File: src/rtl/vga_timing_gen_if.sv
// Pixel-coordinate bus between the VGA timing generator and the upstream renderer.
// The timing generator drives the raster position; the renderer returns colour.
`timescale 1ns/1ps
interface vga_timing_gen_if;
  logic [9:0]  px_x;
  logic [9:0]  px_y;
  logic        px_active;
  logic        pix_en;
  logic        frame_start;
  logic        line_start;
  logic [23:0] rgb_in;

  modport master (
    output px_x, px_y, px_active, pix_en, frame_start, line_start,
    input  rgb_in
  );

  modport slave (
    input  px_x, px_y, px_active, pix_en, frame_start, line_start,
    output rgb_in
  );
endinterface

File: src/rtl/vga_timing_gen.sv
// 640x480@60 raster timing from a 50 MHz clock with a 25 MHz pixel enable.
// Sync/blank are delayed LAT pixel ticks so they line up with the renderer's colour.
`timescale 1ns/1ps
module vga_timing_gen #(
  parameter int H_ACTIVE = 640,
  parameter int H_FP     = 16,
  parameter int H_SYNC   = 96,
  parameter int H_BP     = 48,
  parameter int V_ACTIVE = 480,
  parameter int V_FP     = 10,
  parameter int V_SYNC   = 2,
  parameter int V_BP     = 33,
  parameter int LAT      = 1
) (
  input  logic                   CLOCK_50,
  input  logic                   RESET_N,
  vga_timing_gen_if.master       pix,
  output logic                   VGA_CLK,
  output logic                   VGA_HS,
  output logic                   VGA_VS,
  output logic                   VGA_BLANK_N,
  output logic                   VGA_SYNC_N,
  output logic [7:0]             VGA_R,
  output logic [7:0]             VGA_G,
  output logic [7:0]             VGA_B
);

  localparam int H_TOTAL = H_ACTIVE + H_FP + H_SYNC + H_BP;
  localparam int V_TOTAL = V_ACTIVE + V_FP + V_SYNC + V_BP;

  localparam logic [9:0] H_LAST    = 10'(H_TOTAL - 1);
  localparam logic [9:0] V_LAST    = 10'(V_TOTAL - 1);
  localparam logic [9:0] H_ACT_END = 10'(H_ACTIVE);
  localparam logic [9:0] V_ACT_END = 10'(V_ACTIVE);
  localparam logic [9:0] HS_BEG    = 10'(H_ACTIVE + H_FP);
  localparam logic [9:0] HS_END    = 10'(H_ACTIVE + H_FP + H_SYNC);
  localparam logic [9:0] VS_BEG    = 10'(V_ACTIVE + V_FP);
  localparam logic [9:0] VS_END    = 10'(V_ACTIVE + V_FP + V_SYNC);

  function automatic logic [23:0] gateColour(input logic en, input logic [23:0] colour);
    return en ? colour : 24'h000000;
  endfunction

  logic           pixEn;
  logic           vgaClk;
  logic           running;
  logic [9:0]     hCnt;
  logic [9:0]     vCnt;
  logic           hWrap;
  logic           vWrap;
  logic           hsRaw;
  logic           vsRaw;
  logic           actRaw;
  logic           actNext;
  logic [LAT-1:0] hsPipe;
  logic [LAT-1:0] vsPipe;
  logic [LAT-1:0] actPipe;
  logic [23:0]    rgbReg;

  // Pixel enable and DAC clock; VGA_CLK rises one cycle after the pixel edge.
  always_ff @(posedge CLOCK_50 or negedge RESET_N) begin
    if (!RESET_N) begin
      pixEn   <= 1'b0;
      vgaClk  <= 1'b0;
      running <= 1'b0;
    end else begin
      pixEn   <= ~pixEn;
      vgaClk  <= ~pixEn;
      running <= 1'b1;
    end
  end

  assign hWrap = (hCnt == H_LAST);
  assign vWrap = (vCnt == V_LAST);

  // Stage 0: raster counters, wrapping on compare.
  always_ff @(posedge CLOCK_50 or negedge RESET_N) begin
    if (!RESET_N) begin
      hCnt <= '0;
      vCnt <= '0;
    end else if (pixEn) begin
      if (hWrap) begin
        hCnt <= '0;
        vCnt <= vWrap ? '0 : vCnt + 10'd1;
      end else begin
        hCnt <= hCnt + 10'd1;
      end
    end
  end

  assign hsRaw  = !((hCnt >= HS_BEG) && (hCnt < HS_END));
  assign vsRaw  = !((vCnt >= VS_BEG) && (vCnt < VS_END));
  // running keeps px_active low while held in reset even though the counters read (0,0).
  assign actRaw = running && (hCnt < H_ACT_END) && (vCnt < V_ACT_END);

  // The colour arriving now belongs to the pixel about to enter the last delay stage.
  if (LAT == 1) begin : gNext
    assign actNext = actRaw;
  end else begin : gNext
    assign actNext = actPipe[LAT-2];
  end

  // Stages 1..LAT: sync/blank delay line and registered colour.
  always_ff @(posedge CLOCK_50 or negedge RESET_N) begin
    if (!RESET_N) begin
      hsPipe  <= '1;
      vsPipe  <= '1;
      actPipe <= '0;
      rgbReg  <= '0;
    end else if (pixEn) begin
      hsPipe[0]  <= hsRaw;
      vsPipe[0]  <= vsRaw;
      actPipe[0] <= actRaw;
      for (int i = 1; i < LAT; i++) begin
        hsPipe[i]  <= hsPipe[i-1];
        vsPipe[i]  <= vsPipe[i-1];
        actPipe[i] <= actPipe[i-1];
      end
      rgbReg <= gateColour(actNext, pix.rgb_in);
    end
  end

  assign pix.px_x        = hCnt;
  assign pix.px_y        = vCnt;
  assign pix.px_active   = actRaw;
  assign pix.pix_en      = pixEn;
  assign pix.line_start  = pixEn && (hCnt == 10'd0);
  assign pix.frame_start = pixEn && (hCnt == 10'd0) && (vCnt == 10'd0);

  assign VGA_CLK     = vgaClk;
  assign VGA_HS      = hsPipe[LAT-1];
  assign VGA_VS      = vsPipe[LAT-1];
  assign VGA_BLANK_N = actPipe[LAT-1];
  assign VGA_SYNC_N  = 1'b0;
  assign VGA_R       = rgbReg[23:16];
  assign VGA_G       = rgbReg[15:8];
  assign VGA_B       = rgbReg[7:0];

endmodule

File: src/flat_wrapper.sv
// flat-port wrapper written by rule: the top's interface ports become plain ports
module vga_timing_gen_flat 
#(
  parameter int H_ACTIVE = 640,
  parameter int H_FP     = 16,
  parameter int H_SYNC   = 96,
  parameter int H_BP     = 48,
  parameter int V_ACTIVE = 480,
  parameter int V_FP     = 10,
  parameter int V_SYNC   = 2,
  parameter int V_BP     = 33,
  parameter int LAT      = 1
)
  (CLOCK_50, RESET_N, VGA_CLK, VGA_HS, VGA_VS, VGA_BLANK_N, VGA_SYNC_N, VGA_R, VGA_G, VGA_B, pix_px_x, pix_px_y, pix_px_active, pix_pix_en, pix_frame_start, pix_line_start, pix_rgb_in);
  vga_timing_gen_if pix_i ();
  input  logic CLOCK_50;
  input  logic RESET_N;
  output logic VGA_CLK;
  output logic VGA_HS;
  output logic VGA_VS;
  output logic VGA_BLANK_N;
  output logic VGA_SYNC_N;
  output logic [7:0] VGA_R;
  output logic [7:0] VGA_G;
  output logic [7:0] VGA_B;
  output wire logic [$bits(pix_i.px_x)-1:0] pix_px_x;
  output wire logic [$bits(pix_i.px_y)-1:0] pix_px_y;
  output wire logic [$bits(pix_i.px_active)-1:0] pix_px_active;
  output wire logic [$bits(pix_i.pix_en)-1:0] pix_pix_en;
  output wire logic [$bits(pix_i.frame_start)-1:0] pix_frame_start;
  output wire logic [$bits(pix_i.line_start)-1:0] pix_line_start;
  input wire logic [$bits(pix_i.rgb_in)-1:0] pix_rgb_in;
  assign pix_px_x = pix_i.px_x;
  assign pix_px_y = pix_i.px_y;
  assign pix_px_active = pix_i.px_active;
  assign pix_pix_en = pix_i.pix_en;
  assign pix_frame_start = pix_i.frame_start;
  assign pix_line_start = pix_i.line_start;
  assign pix_i.rgb_in = pix_rgb_in;
  vga_timing_gen #(.H_ACTIVE(H_ACTIVE), .H_FP(H_FP), .H_SYNC(H_SYNC), .H_BP(H_BP), .V_ACTIVE(V_ACTIVE), .V_FP(V_FP), .V_SYNC(V_SYNC), .V_BP(V_BP), .LAT(LAT)) u_core (.CLOCK_50(CLOCK_50), .RESET_N(RESET_N), .pix(pix_i), .VGA_CLK(VGA_CLK), .VGA_HS(VGA_HS), .VGA_VS(VGA_VS), .VGA_BLANK_N(VGA_BLANK_N), .VGA_SYNC_N(VGA_SYNC_N), .VGA_R(VGA_R), .VGA_G(VGA_G), .VGA_B(VGA_B));
endmodule
File: config.mk
export PLATFORM = asap7
export DESIGN_NAME = vga_timing_gen_flat
export DESIGN_NICKNAME = d
export VERILOG_FILES = /design/src/rtl/vga_timing_gen_if.sv /design/src/rtl/vga_timing_gen.sv /design/src/flat_wrapper.sv
export SDC_FILE = /design/constraint.sdc
export NUM_CORES = 1
export LEC_CHECK = 0
export BUFFER_PORTS_ARGS = -buffer_cell BUFx2_ASAP7_75t_R
export CAP_MARGIN = 5
export CORE_AREA = 1 1 11.6 9.2
export CORNER = BC
export CTS_BUF_LIST = BUFx16f_ASAP7_75t_R
export CTS_CLUSTER_SIZE = 14
export DETAILED_ROUTE_END_ITERATION = 8
export DIE_AREA = 0 0 12.6 10.2
export PLACE_DENSITY = 0.67
export SLEW_MARGIN = 30
export SYNTH_ARGS = -nofsm -noshare
export SYNTH_HDL_FRONTEND = slang
export SYNTH_SLANG_ARGS = --single-unit
File: constraint.sdc
# times in ps, capacitances in fF
create_clock -name CLOCK_50 -period 250 [get_ports CLOCK_50]
set_input_delay 50 -clock CLOCK_50 [delete_from_list [all_inputs] [get_ports CLOCK_50]]
set_output_delay 50 -clock CLOCK_50 [all_outputs]
set_load 0.5 [all_outputs]
After elaboration in Yosys (flattened, before gate mapping)
Index checks and enable logic that the tools add are counted.

word-level totals
  register bits after elaboration = 49
  bits of input ports = 26
  output and inout bits = 53
  word-level logic and storage cells = 33

cells by class
  add/sub/neg operators = 2
  order comparisons = 6
  equality and inequality tests = 2
  muxes and demuxes = 3
  bitwise gates (word level) = 1
  reduce and logical (&&, ||, !) cells = 11

operators by type and width
  kind                                                                                   count
  24-bit 2-to-1 mux                                                                      1
  10-bit by 1-bit adder with 10-bit output (second input constant)                       2
  10-bit equality test (second input constant)                                           2
  10-bit logical NOT                                                                     2
  10-bit < comparator (second input constant)                                            2
  10-bit by 9-bit < comparator with 1-bit output (second input constant)                 2
  10-bit 2-to-1 mux                                                                      2
  10-bit greater-or-equal comparator (second input constant)                             1
  10-bit by 9-bit greater-or-equal comparator with 1-bit output (second input constant)  1
  1-bit logical AND                                                                      6
  1-bit logical NOT                                                                      2
  2-bit AND reduction                                                                    1
  1-bit inverter                                                                         1

Logic depth before layout (Yosys ltp)
Gate-level depths: netlist of the first run.

  depth after elaboration = 4
  mapped depth = 7

Worst setup path after synthesis of the first run
No wires, ideal clock.

  path type = reg2reg
  start = register u_core.hCnt[0] (netlist: u_core.pix.px_x[0])
  end = register u_core.vCnt[8] (netlist: u_core.pix.px_y[8])
  setup time = 15.2 ps
  arrival time = 179.8 ps
  required time = 234.8 ps
  setup slack = 55.0 ps
  stages on the path, launching flop included = 5
  period minus slack after synthesis = 195.0 ps
  cell sequence = DFFASRHQNx1 -> OR4x1 -> OR5x1 -> OR5x1 -> XNOR2x1

on the way
  longest elaborated chain between the ends = 2

RTL lines
  item                           RTL line              RTL
  start, declared                vga_timing_gen.sv:47  logic [9:0] hCnt;
  start signal, assigned         vga_timing_gen.sv:86  hCnt <= hCnt + 10'd1;
  10-bit equality test           vga_timing_gen.sv:73  assign hWrap = (hCnt == H_LAST);
  2-bit AND reduction (no line)  --
  end signal, assigned           vga_timing_gen.sv:84  vCnt <= vWrap ? '0 : vCnt + 10'd1;
  end, declared                  vga_timing_gen.sv:48  logic [9:0] vCnt;

Every way passes these cells.
A chain may end at the register's enable or synchronous reset.

Final worst setup path of the first run
  start = register u_core.pixEn (netlist: u_core.pix.pix_en)
  end = output pix_frame_start

on the way
  longest elaborated chain between the ends = 2

RTL lines
  item                             RTL line               RTL
  start, declared                  vga_timing_gen.sv:44   logic pixEn;
  start signal, assigned           vga_timing_gen.sv:67   pixEn <= ~pixEn;
  1-bit logical AND (2 in series)  vga_timing_gen.sv:128  assign pix.frame_start = pixEn && (hCnt == 10'd0) && (vCnt == 10'd0);
  end, declared                    flat_wrapper.sv:30     output wire logic [$bits(pix_i.frame_start)-1:0] pix_frame_start;

Every way passes these cells.

==> impl_metrics.yaml, run 1 <==
synthesis:
  ys_ff_latch: 49
  yosys-top-cells-area: "DFFASRHQNx1 53%, AND3x1 7.5%, AO21x1 7.5%"
  synth_compound_area_frac: 0.114
  synth_top_area_frac: 0.532
  synthXorXnorAreaFrac: 0.0468
  synth_flop_cell: "DFFASRHQNx1"
  syn-mean-instance-area_um2: 0.142
  synth_comb_area_leader: "simple AND/OR/NAND/NOR gates"
  synth_top_cell_by_area: "DFFASRHQNx1"
  syn_area_um2: 34.9
  yosysUniqueCellTypes: 30
  synthAdderAreaFrac: 0
  ys.warnings.count: 1
  netlist_instances: 245
  ys_seq_area_frac: 0.532
  synth-simple-area-share: 0.203
  postSynth.asyncResetShare: 1.00
timing:
  timing.final.crit_period_ps: 236
  fin_skew_ps: 2.87
  fmax_mhz: 4240
  slew_headroom: 0.768
  finalMaxSlewViolations: 0
  post-route-period-util: 0.944
  tns_ps: 0
  rsz0062_at_grt: "no"
  setup_viol: 0
  tightestPinTransition_ps: 74.2
  final-hold-violation-count: 0
floorplan:
  core_um2: 85.3
  io_pins: 79
  placementRows: 30
  die_h_um: 10.2
  initial_core_util: 0.409
  die_x_um: 12.6
  dieArea_um2: 129
routing:
  drtAntennaViolNets: 0
  drtIter0Drc: 40
  wirelength_um: 761
  vias_per_cell: 6.21
  vias: 2687
  post-route-drc-count: 0
  first_pass_iters: 3
  wl_per_cell_um: 1.76
critical_path:
  critPathLaunchType: "register"
  worstPathArrival_ps: 186
  cpMostUsedCell: "AND4x1"
  rrSetupSlack_ps: 34
  cp-end-kind: "output port"
  path_class: "register to output port"
  worst_ep_required_time_ps: 200
  crit_path_cell_trace: "BUFx6f > INVx1 > AND4x1 > AND4x1 > AND4x1 > BUFx2"
  cpMaxStageDelayCell: "DFFASRHQNx1"
  slowest_delay_ps: 41
  worstPathMaxFanout: 9
final_layout:
  final_common_cell: "BUFx2"
  syn_to_final_growth_pct: 31.6
  multiInputGateArea_um2: 12.7
  layout-drive-gt1-share: 0.306
  seq_area_um2: 18.6
  fin_util: 0.539
  final_nets: 398
  mostFrequentLayoutCells: "77 x BUFx2, 52 x INVx1, 50 x TIEHIx1"
  antenna_cells: 0
  n_fill_cell: 448
outcome:
  status: "complete, no violations"
cts:
  clock_latency_ps: 32
  cts_made_buffers: 5
  root_buffer: "BUFx16f"
  cts_tree: "done"
  path_clk_slew_ps: 10
  clkSinkCount: 49
  ctsLongestPathBuffers: 2
  htreeDepth: 2
global_route:
  track_usage: 0.0730
  grt_overflow: 0
  grt_pass1_wl_um: 1200
  grt_max_degree: 31
  grt_pass1_vias: 2506
place:
  gp_congestion: 0.572
  port_buffers: 77
  hpwl_um: 566
power_and_ir_drop:
  ir_drop_uv: 6480
  p_leak_uw: 0.0232
  pwr_density_cell_nw_per_um2: 12400
job:
  cap_viol_max_count: 0
hold_path:
  hold_path.class: "primary input to async pin"
## path summary, 6_finish.rpt
kind                                                  start                              to  depth (start not counted)
worst max-delay path            u_core.pix.pix_en$_DFF_PN0_                 pix_frame_start                          6
worst min-delay path                                RESET_N  u_core.pix.px_x[4]$_DFFE_PN0P_                          1
worst max register to register  u_core.pix.pix_en$_DFF_PN0_  u_core.pix.px_x[9]$_DFFE_PN0P_                          6
worst min register to register  u_core.pix.pix_en$_DFF_PN0_     u_core.pix.pix_en$_DFF_PN0_                          1
max in group asynchronous                           RESET_N  u_core.pix.px_y[7]$_DFFE_PN0P_                          2
min in group CLOCK_50                        pix_rgb_in[12]   u_core.rgbReg[12]$_DFFE_PN0P_                          3
## stage by stage
step / hold slack (ps) / cells / worst slack (ps) / instance area, µm² / power, µW
floorplan: 24.2 / 294 / 55.0 / 37.0 / 240
global placement: 46.7 / 423 / 39.4 / 43.9 / 266
detailed placement: 46.6 / 423 / 36.4 / 43.9 / 266
CTS: 27.2 / 431 / 0.366 / 45.7 / 572
global route: 27.8 / 433 / 11.6 / 45.9 / 584
finish: 26.3 / 433 / 14.0 / 45.9 / 570
## routing by layer
metal  wire, µm  part of all wire  GRT usage  up-vias
M7            0                 0          0        -
M6            0                 0          0        0
M5           58             0.076     0.0361        0
M4           74             0.097     0.0249       57
M3          330              0.43      0.130      183
M2          297              0.39      0.170     1443
M1            -                 -          -     1004
## worst max-delay path: cells and delay by family, from the launching register on
family,cells,cell delay (ps)
buf+inv,3,40
flops,1,41
simple gates,3,70
## synthesized netlist by cell type, types with 2 or more instances
| master | n |
|---|---|
| BUFx2 | 12 |
| NAND2x1 | 5 |
| OR3x1 | 7 |
| XNOR2x1 | 2 |
| AND3x1 | 30 |
| XNOR2x2 | 7 |
| OR5x1 | 6 |
| OAI21x1 | 4 |
| AO21x1 | 30 |
| DFFASRHQNx1 | 49 |
| AND5x1 | 2 |
| INVx1 | 52 |
| OR4x1 | 7 |
| OA211x2 | 3 |
| AND2x2 | 5 |
| AND4x1 | 7 |
| BUFx4f | 2 |
| NOR2x1 | 3 |
## registers in the layout, summed over array words and instances (netlist names)
| name | flops |
|---|---|
| u_core.pix.px_y | 10 |
| u_core.rgbReg | 24 |
| u_core.running | 1 |
| u_core.VGA_HS | 1 |
| u_core.VGA_BLANK_N | 1 |
| u_core.pix.px_x | 10 |
| u_core.VGA_VS | 1 |
| u_core.pix.pix_en | 1 |
## report_power, final
group          internal [µW]  switching [µW]  total [µW]
sequential               204            2.38         207
combinational           26.3            29.2        55.5
clock                    188             119         307
## kinds of logic (layout without fill, tap and decap cells)
| group | Yosys count | count (layout) |
|---|---|---|
| xor+xnor | 10 | 10 |
| simple gates | 75 | 75 |
| compound gates | 41 | 41 |
| buf+inv | 68 | 147 |
| other cells | 2 | 51 |
| flops | 49 | 49 |
## repair_timing
item | CTS | global route
endpoints found under the setup margin | 0 | 1
setup buffers | 0 | 2
gates resized for setup | 0 | 0
hold buffers | 0 | 0
## layout make-up
cell class              instances  area share
tie cells                      51      0.0486
flip-flops and latches         49       0.404
multi-input cells             126       0.277
well taps                      60      0.0381
inverters                      53      0.0508
repair buffers                 86       0.142
clock buffers                   5      0.0349
clock inverters                 3     0.00476
(Power assumes the default switching activity.)
==> run 2: changes to the inputs <==
Settings changed: RECOVER_POWER set to 100.
==> impl_metrics.yaml, run 2 (synthesis gave the netlist of run 1 again) <==
global_route:
  track_usage: 0.0730
  grt_max_degree: 31
  grt_pass1_wl_um: 1200
  grt_overflow: 0
  grt_pass1_vias: 2506
floorplan:
  die_x_um: 12.6
  io_pins: 79
  initial_core_util: 0.409
  dieArea_um2: 129
  die_h_um: 10.2
  placementRows: 30
  core_um2: 85.3
final_layout:
  largest_reg_flops: 24
  mostFrequentLayoutCells: "85 x BUFx2, 52 x INVx1, 50 x TIEHIx1"
  antenna_cells: 0
  final_common_cell: "BUFx2"
  final_nets: 398
  fin_util: 0.536
  regMostFlops: "u_core.rgbReg"
  finalNonFillerCells: 433
  layout-drive-gt1-share: 0.306
  syn_to_final_growth_pct: 31.0
power_and_ir_drop:
  p_leak_uw: 0.0227
  p_sw_uw: 150
  pwr_density_cell_nw_per_um2: 12400
  comb_power_share: 0.097
  p_seq_frac: 0.364
  ir_drop_uv: 6460
  intPower_uw: 418
  clock_power_share: 0.539
  switching_share: 0.264
timing:
  timing.final.crit_period_ps: 239
  tns_ps: 0
  slew_headroom: 0.688
  rsz0062_at_grt: "no"
  setup_viol: 0
  finalMaxSlewViolations: 0
  fin_skew_ps: 2.54
  post-route-period-util: 0.958
  fmax_mhz: 4180
  final-hold-violation-count: 0
  tightestPinTransition_ps: 99.9
critical_path:
  worstPathMaxFanout: 9
  cp-end-kind: "output port"
  path_class: "register to output port"
  critPathLaunchType: "register"
  worstPathArrival_ps: 189
  worst_ep_required_time_ps: 200
routing:
  wl_per_cell_um: 1.76
  drtIter0Drc: 38
  wirelength_um: 764
  vias: 2705
  post-route-drc-count: 0
  vias_per_cell: 6.25
  drtAntennaViolNets: 0
  first_pass_iters: 3
cts:
  htreeDepth: 2
  post_cts_resized: 0
  hold_buffers: 0
  postCtsSetupRepairBufs: 0
  cts_tree: "done"
  root_buffer: "BUFx16f"
  cts_made_buffers: 5
  clock_latency_ps: 32
  path_clk_slew_ps: 9
  clkSinkCount: 49
  ctsLongestPathBuffers: 2
outcome:
  status: "complete, no violations"
place:
  port_buffers: 77
  placed_cells: 423
  hpwl_um: 566
  gp_congestion: 0.572
hold_path:
  hold_path.class: "primary input to async pin"
job:
  cap_viol_max_count: 0
-- run 2: worst paths after layout --
check	start	end	slack [ps]	depth (start not counted)
max	u_core.pix.pix_en$_DFF_PN0_	pix_frame_start	11	6
min	RESET_N	u_core.pix.px_x[4]$_DFFE_PN0P_	25	1
max reg2reg	u_core.pix.pix_en$_DFF_PN0_	u_core.pix.px_x[9]$_DFFE_PN0P_	27	6
min in group CLOCK_50	pix_rgb_in[3]	u_core.rgbReg[3]$_DFFE_PN0P_	38	3
max in group asynchronous	RESET_N	u_core.pix.px_y[7]$_DFFE_PN0P_	143	2
min reg2reg	u_core.pix.px_y[3]$_DFFE_PN0P_	u_core.pix.px_y[3]$_DFFE_PN0P_	47	1
-- run 2: cell type report --
class	count	area, µm²
fillers	452	39.6
tie cells	51	2.23
flip-flops and latches	49	18.6
clock inverters	3	0.219
multi-input cells	126	12.7
well taps	60	1.75
inverters	53	2.33
repair buffers	86	6.28
clock buffers	5	1.60
-- run 2: worst max-delay path: stages, from the launching register on --
cell and delay, ps:
DFFASRHQNx1 37, BUFx2 23, INVx1 12, AND4x1 23, AND4x1 26, AND4x1 21, BUFx2 13
-- run 2: stage by stage --
step	worst slack, ps	power (µW)	cell area (µm²)	hold slack, ps
6_report	10.6	568	45.7	25.3
5_1_grt	7.50	583	45.7	27.1
4_1_cts	0.366	572	45.7	27.2
3_5_place_dp	36.4	266	43.9	46.6
3_3_place_gp	39.4	266	43.9	46.7
2_1_floorplan	55.0	240	37.0	24.2
-- run 2: routing by layer --
layer,global-route usage,up-vias,routed length (µm)
M1,-,1004,-
M2,0.170,1456,298
M4,0.0249,57,76
M7,0,-,0
M3,0.130,188,330
M6,0,0,0
M5,0.0361,0,58
-- run 2: power groups by stage --
stage | logic, µW | registers (µW) | clock network, µW
global route | 58.3 | 207 | 318
floorplan | 29.2 | 210 | 0
global placement | 55.1 | 210 | 0
CTS | 55.7 | 207 | 309
detailed placement | 55.5 | 211 | 0
finish | 54.9 | 207 | 306
==> run 3: changes to the inputs <==
--- a/config.mk
+++ b/config.mk
@@ -7,5 +7,6 @@
 export LEC_CHECK = 0
+export ABC_AREA = 1
 export BUFFER_PORTS_ARGS = -buffer_cell BUFx2_ASAP7_75t_R
 export CAP_MARGIN = 5
-export CORE_AREA = 1 1 11.6 9.2
+export CORE_AREA = 1 1 12.4 9.8
 export CORNER = BC
@@ -14,4 +15,4 @@
 export DETAILED_ROUTE_END_ITERATION = 8
-export DIE_AREA = 0 0 12.6 10.2
-export PLACE_DENSITY = 0.67
+export DIE_AREA = 0 0 13.4 10.8
+export PLACE_DENSITY = 0.66
 export RECOVER_POWER = 100
==> constraint.sdc (replaced) <==
# times in ps, capacitances in fF
create_clock -name CLOCK_50 -period 270 [get_ports CLOCK_50]
set_input_delay 54 -clock CLOCK_50 [delete_from_list [all_inputs] [get_ports CLOCK_50]]
set_output_delay 54 -clock CLOCK_50 [all_outputs]
set_load 10 [all_outputs]
==> impl_metrics.yaml, run 3 <==
critical_path:
  worstPathArrival_ps: 201
  crit_end: "pix_px_active"
  regToRegStartpoint: "u_core.pix.px_y[5]$_DFFE_PN0P_"
  path_class: "register to output port"
  crit_start: "u_core.pix.px_y[5]$_DFFE_PN0P_"
  ff2ff_path_depth: 6
  worst_ep_required_time_ps: 216
  worstPathMaxFanout: 4
  reg2reg_to: "u_core.rgbReg[13]$_DFFE_PN0P_"
  critPathLaunchType: "register"
  rrSetupSlack_ps: 22
  cp-end-kind: "output port"
job:
  cap_viol_max_count: 0
cts:
  cts_tree: "done"
  clock_latency_ps: 32
  htreeDepth: 2
  cts_made_buffers: 5
  postCtsSetupRepairBufs: 0
  hold_buffers: 0
  post_cts_resized: 0
  path_clk_slew_ps: 10
  clkSinkCount: 49
  root_buffer: "BUFx16f"
  ctsLongestPathBuffers: 2
outcome:
  status: "complete, no violations"
power_and_ir_drop:
  pwr_density_cell_nw_per_um2: 11100
  p_leak_uw: 0.0246
  ir_drop_uv: 5250
timing:
  rsz0062_at_grt: "no"
  slew_headroom: 0.317
  setup_viol: 0
  fmax_mhz: 3930
  post-route-period-util: 0.943
  fin_skew_ps: 2.46
  tns_ps: 0
  tightestPinTransition_ps: 219
  final-hold-violation-count: 0
  timing.final.crit_period_ps: 255
  finalMaxSlewViolations: 0
final_layout:
  antenna_cells: 0
  n_fill_cell: 549
  largest_reg_flops: 24
  regMostFlops: "u_core.rgbReg"
  final_nets: 438
  layout-drive-gt1-share: 0.295
  syn_to_final_growth_pct: 24.1
  design_area_um2: 50.4
  mostFrequentLayoutCells: "79 x BUFx2, 75 x INVx1, 50 x TIEHIx1"
  final_common_cell: "BUFx2"
hold_path:
  worstHoldStart: "pix_rgb_in[7]"
  hold_path.class: "primary input to register"
floorplan:
  io_pins: 79
  placementRows: 32
  die_x_um: 13.4
  die_h_um: 10.8
  initial_core_util: 0.414
  core_um2: 98.0
  dieArea_um2: 145
routing:
  first_pass_iters: 3
  vias_per_cell: 5.62
  wirelength_um: 751
  drtIter0Drc: 48
  drtAntennaViolNets: 0
  wl_per_cell_um: 1.57
  vias: 2681
  post-route-drc-count: 0
synthesis:
  ys.warnings.count: 1
  yosysMostFrequentCell: "INVx1"
  ys_ff_latch: 49
  syn-mean-instance-area_um2: 0.141
  synth_top_area_frac: 0.458
  ys_seq_area_frac: 0.458
  synth_top_cells_by_count: "68 x INVx1, 49 x DFFASRHQNx1, 34 x NAND2x1"
  yosys-top-cells-area: "DFFASRHQNx1 46%, OAI21x1 8.0%, INVx1 7.3%"
  yosysUniqueCellTypes: 33
  netlist_instances: 287
  postSynth.asyncResetShare: 1.00
  syn_area_um2: 40.6
  synth_flop_cell: "DFFASRHQNx1"
  synth_top_cell_by_area: "DFFASRHQNx1"
global_route:
  grt_pass1_vias: 2608
  grt_max_degree: 34
  track_usage: 0.0655
  grt_pass1_wl_um: 1220
  grt_overflow: 0
place:
  gp_congestion: 0.540
  dpl_cell_area_um2: 49.1
  port_buffers: 77
  hpwl_um: 589
==> run 3: worst min-delay path by stage <==
stage,slack (ps),end,cells past startpoint
detailed placement,40,u_core.VGA_BLANK_N$_DFFE_PN0P_,1
global route,32,u_core.rgbReg[7]$_DFFE_PN0P_,3
finish,33,u_core.rgbReg[7]$_DFFE_PN0P_,3
floorplan,28,u_core.VGA_HS$_DFFE_PN1P_,0
global placement,39,u_core.VGA_BLANK_N$_DFFE_PN0P_,1
CTS,33,u_core.rgbReg[7]$_DFFE_PN0P_,3
==> run 3: power breakdown <==
part	internal (µW)	switching (µW)	leakage (µW)
sequential	189	2.30	0.00534
combinational	21.5	58.9	0.0174
clock	175	114	0.00181
total	386	175	0.0246
==> run 3: logic make-up after synthesis <==
family | Yosys count | synth area share
simple gates | 95 | 0.260
buf+inv | 89 | 0.126
flops | 49 | 0.458
compound gates | 45 | 0.126
xor+xnor | 7 | 0.0277
other cells | 2 | 0.00216
==> run 3: cell type report <==
cell class | count | area (µm²) | share of cell area
Clock buffer | 5 | 1.60 | 0.0318
Clock inverter | 3 | 0.248 | 0.00492
Inverter | 78 | 3.63 | 0.0721
Sequential cell | 49 | 18.6 | 0.369
Tie cell | 51 | 2.23 | 0.0443
Tap cell | 64 | 1.87 | 0.0371
Multi-Input combinational cell | 147 | 16.4 | 0.325
Timing Repair Buffer | 80 | 5.85 | 0.116
==> run 3: metrics by stage <==
step	util	std cells	setup WS, ps	power (µW)	hold WS (ps)
floorplan	-	336	23.6	251	28.2
global placement	0.501	469	54.8	275	39.1
detailed placement	0.501	469	54.0	275	39.8
CTS	0.520	477	18.9	564	32.6
global route	0.514	477	6.31	575	32.0
finish	0.514	477	15.3	561	32.9
==> run 3: metal layers <==
metal | vias to the layer above | global-route usage | routed length (µm)
M4 | 30 | 0.0312 | 79
M3 | 141 | 0.118 | 323
M7 | - | 0 | 0
M5 | 0 | 0.0148 | 24
M2 | 1463 | 0.159 | 324
M6 | 0 | 0 | 0
M1 | 1047 | - | -
==> run 3: worst max-delay path, cell delays in order (launching register included) <==
cell and delay, ps:
DFFASRHQNx1 52, INVx1 23, NAND3x2 18, INVx1 16
NAND2x2 13, AND2x2 18, BUFx2 26
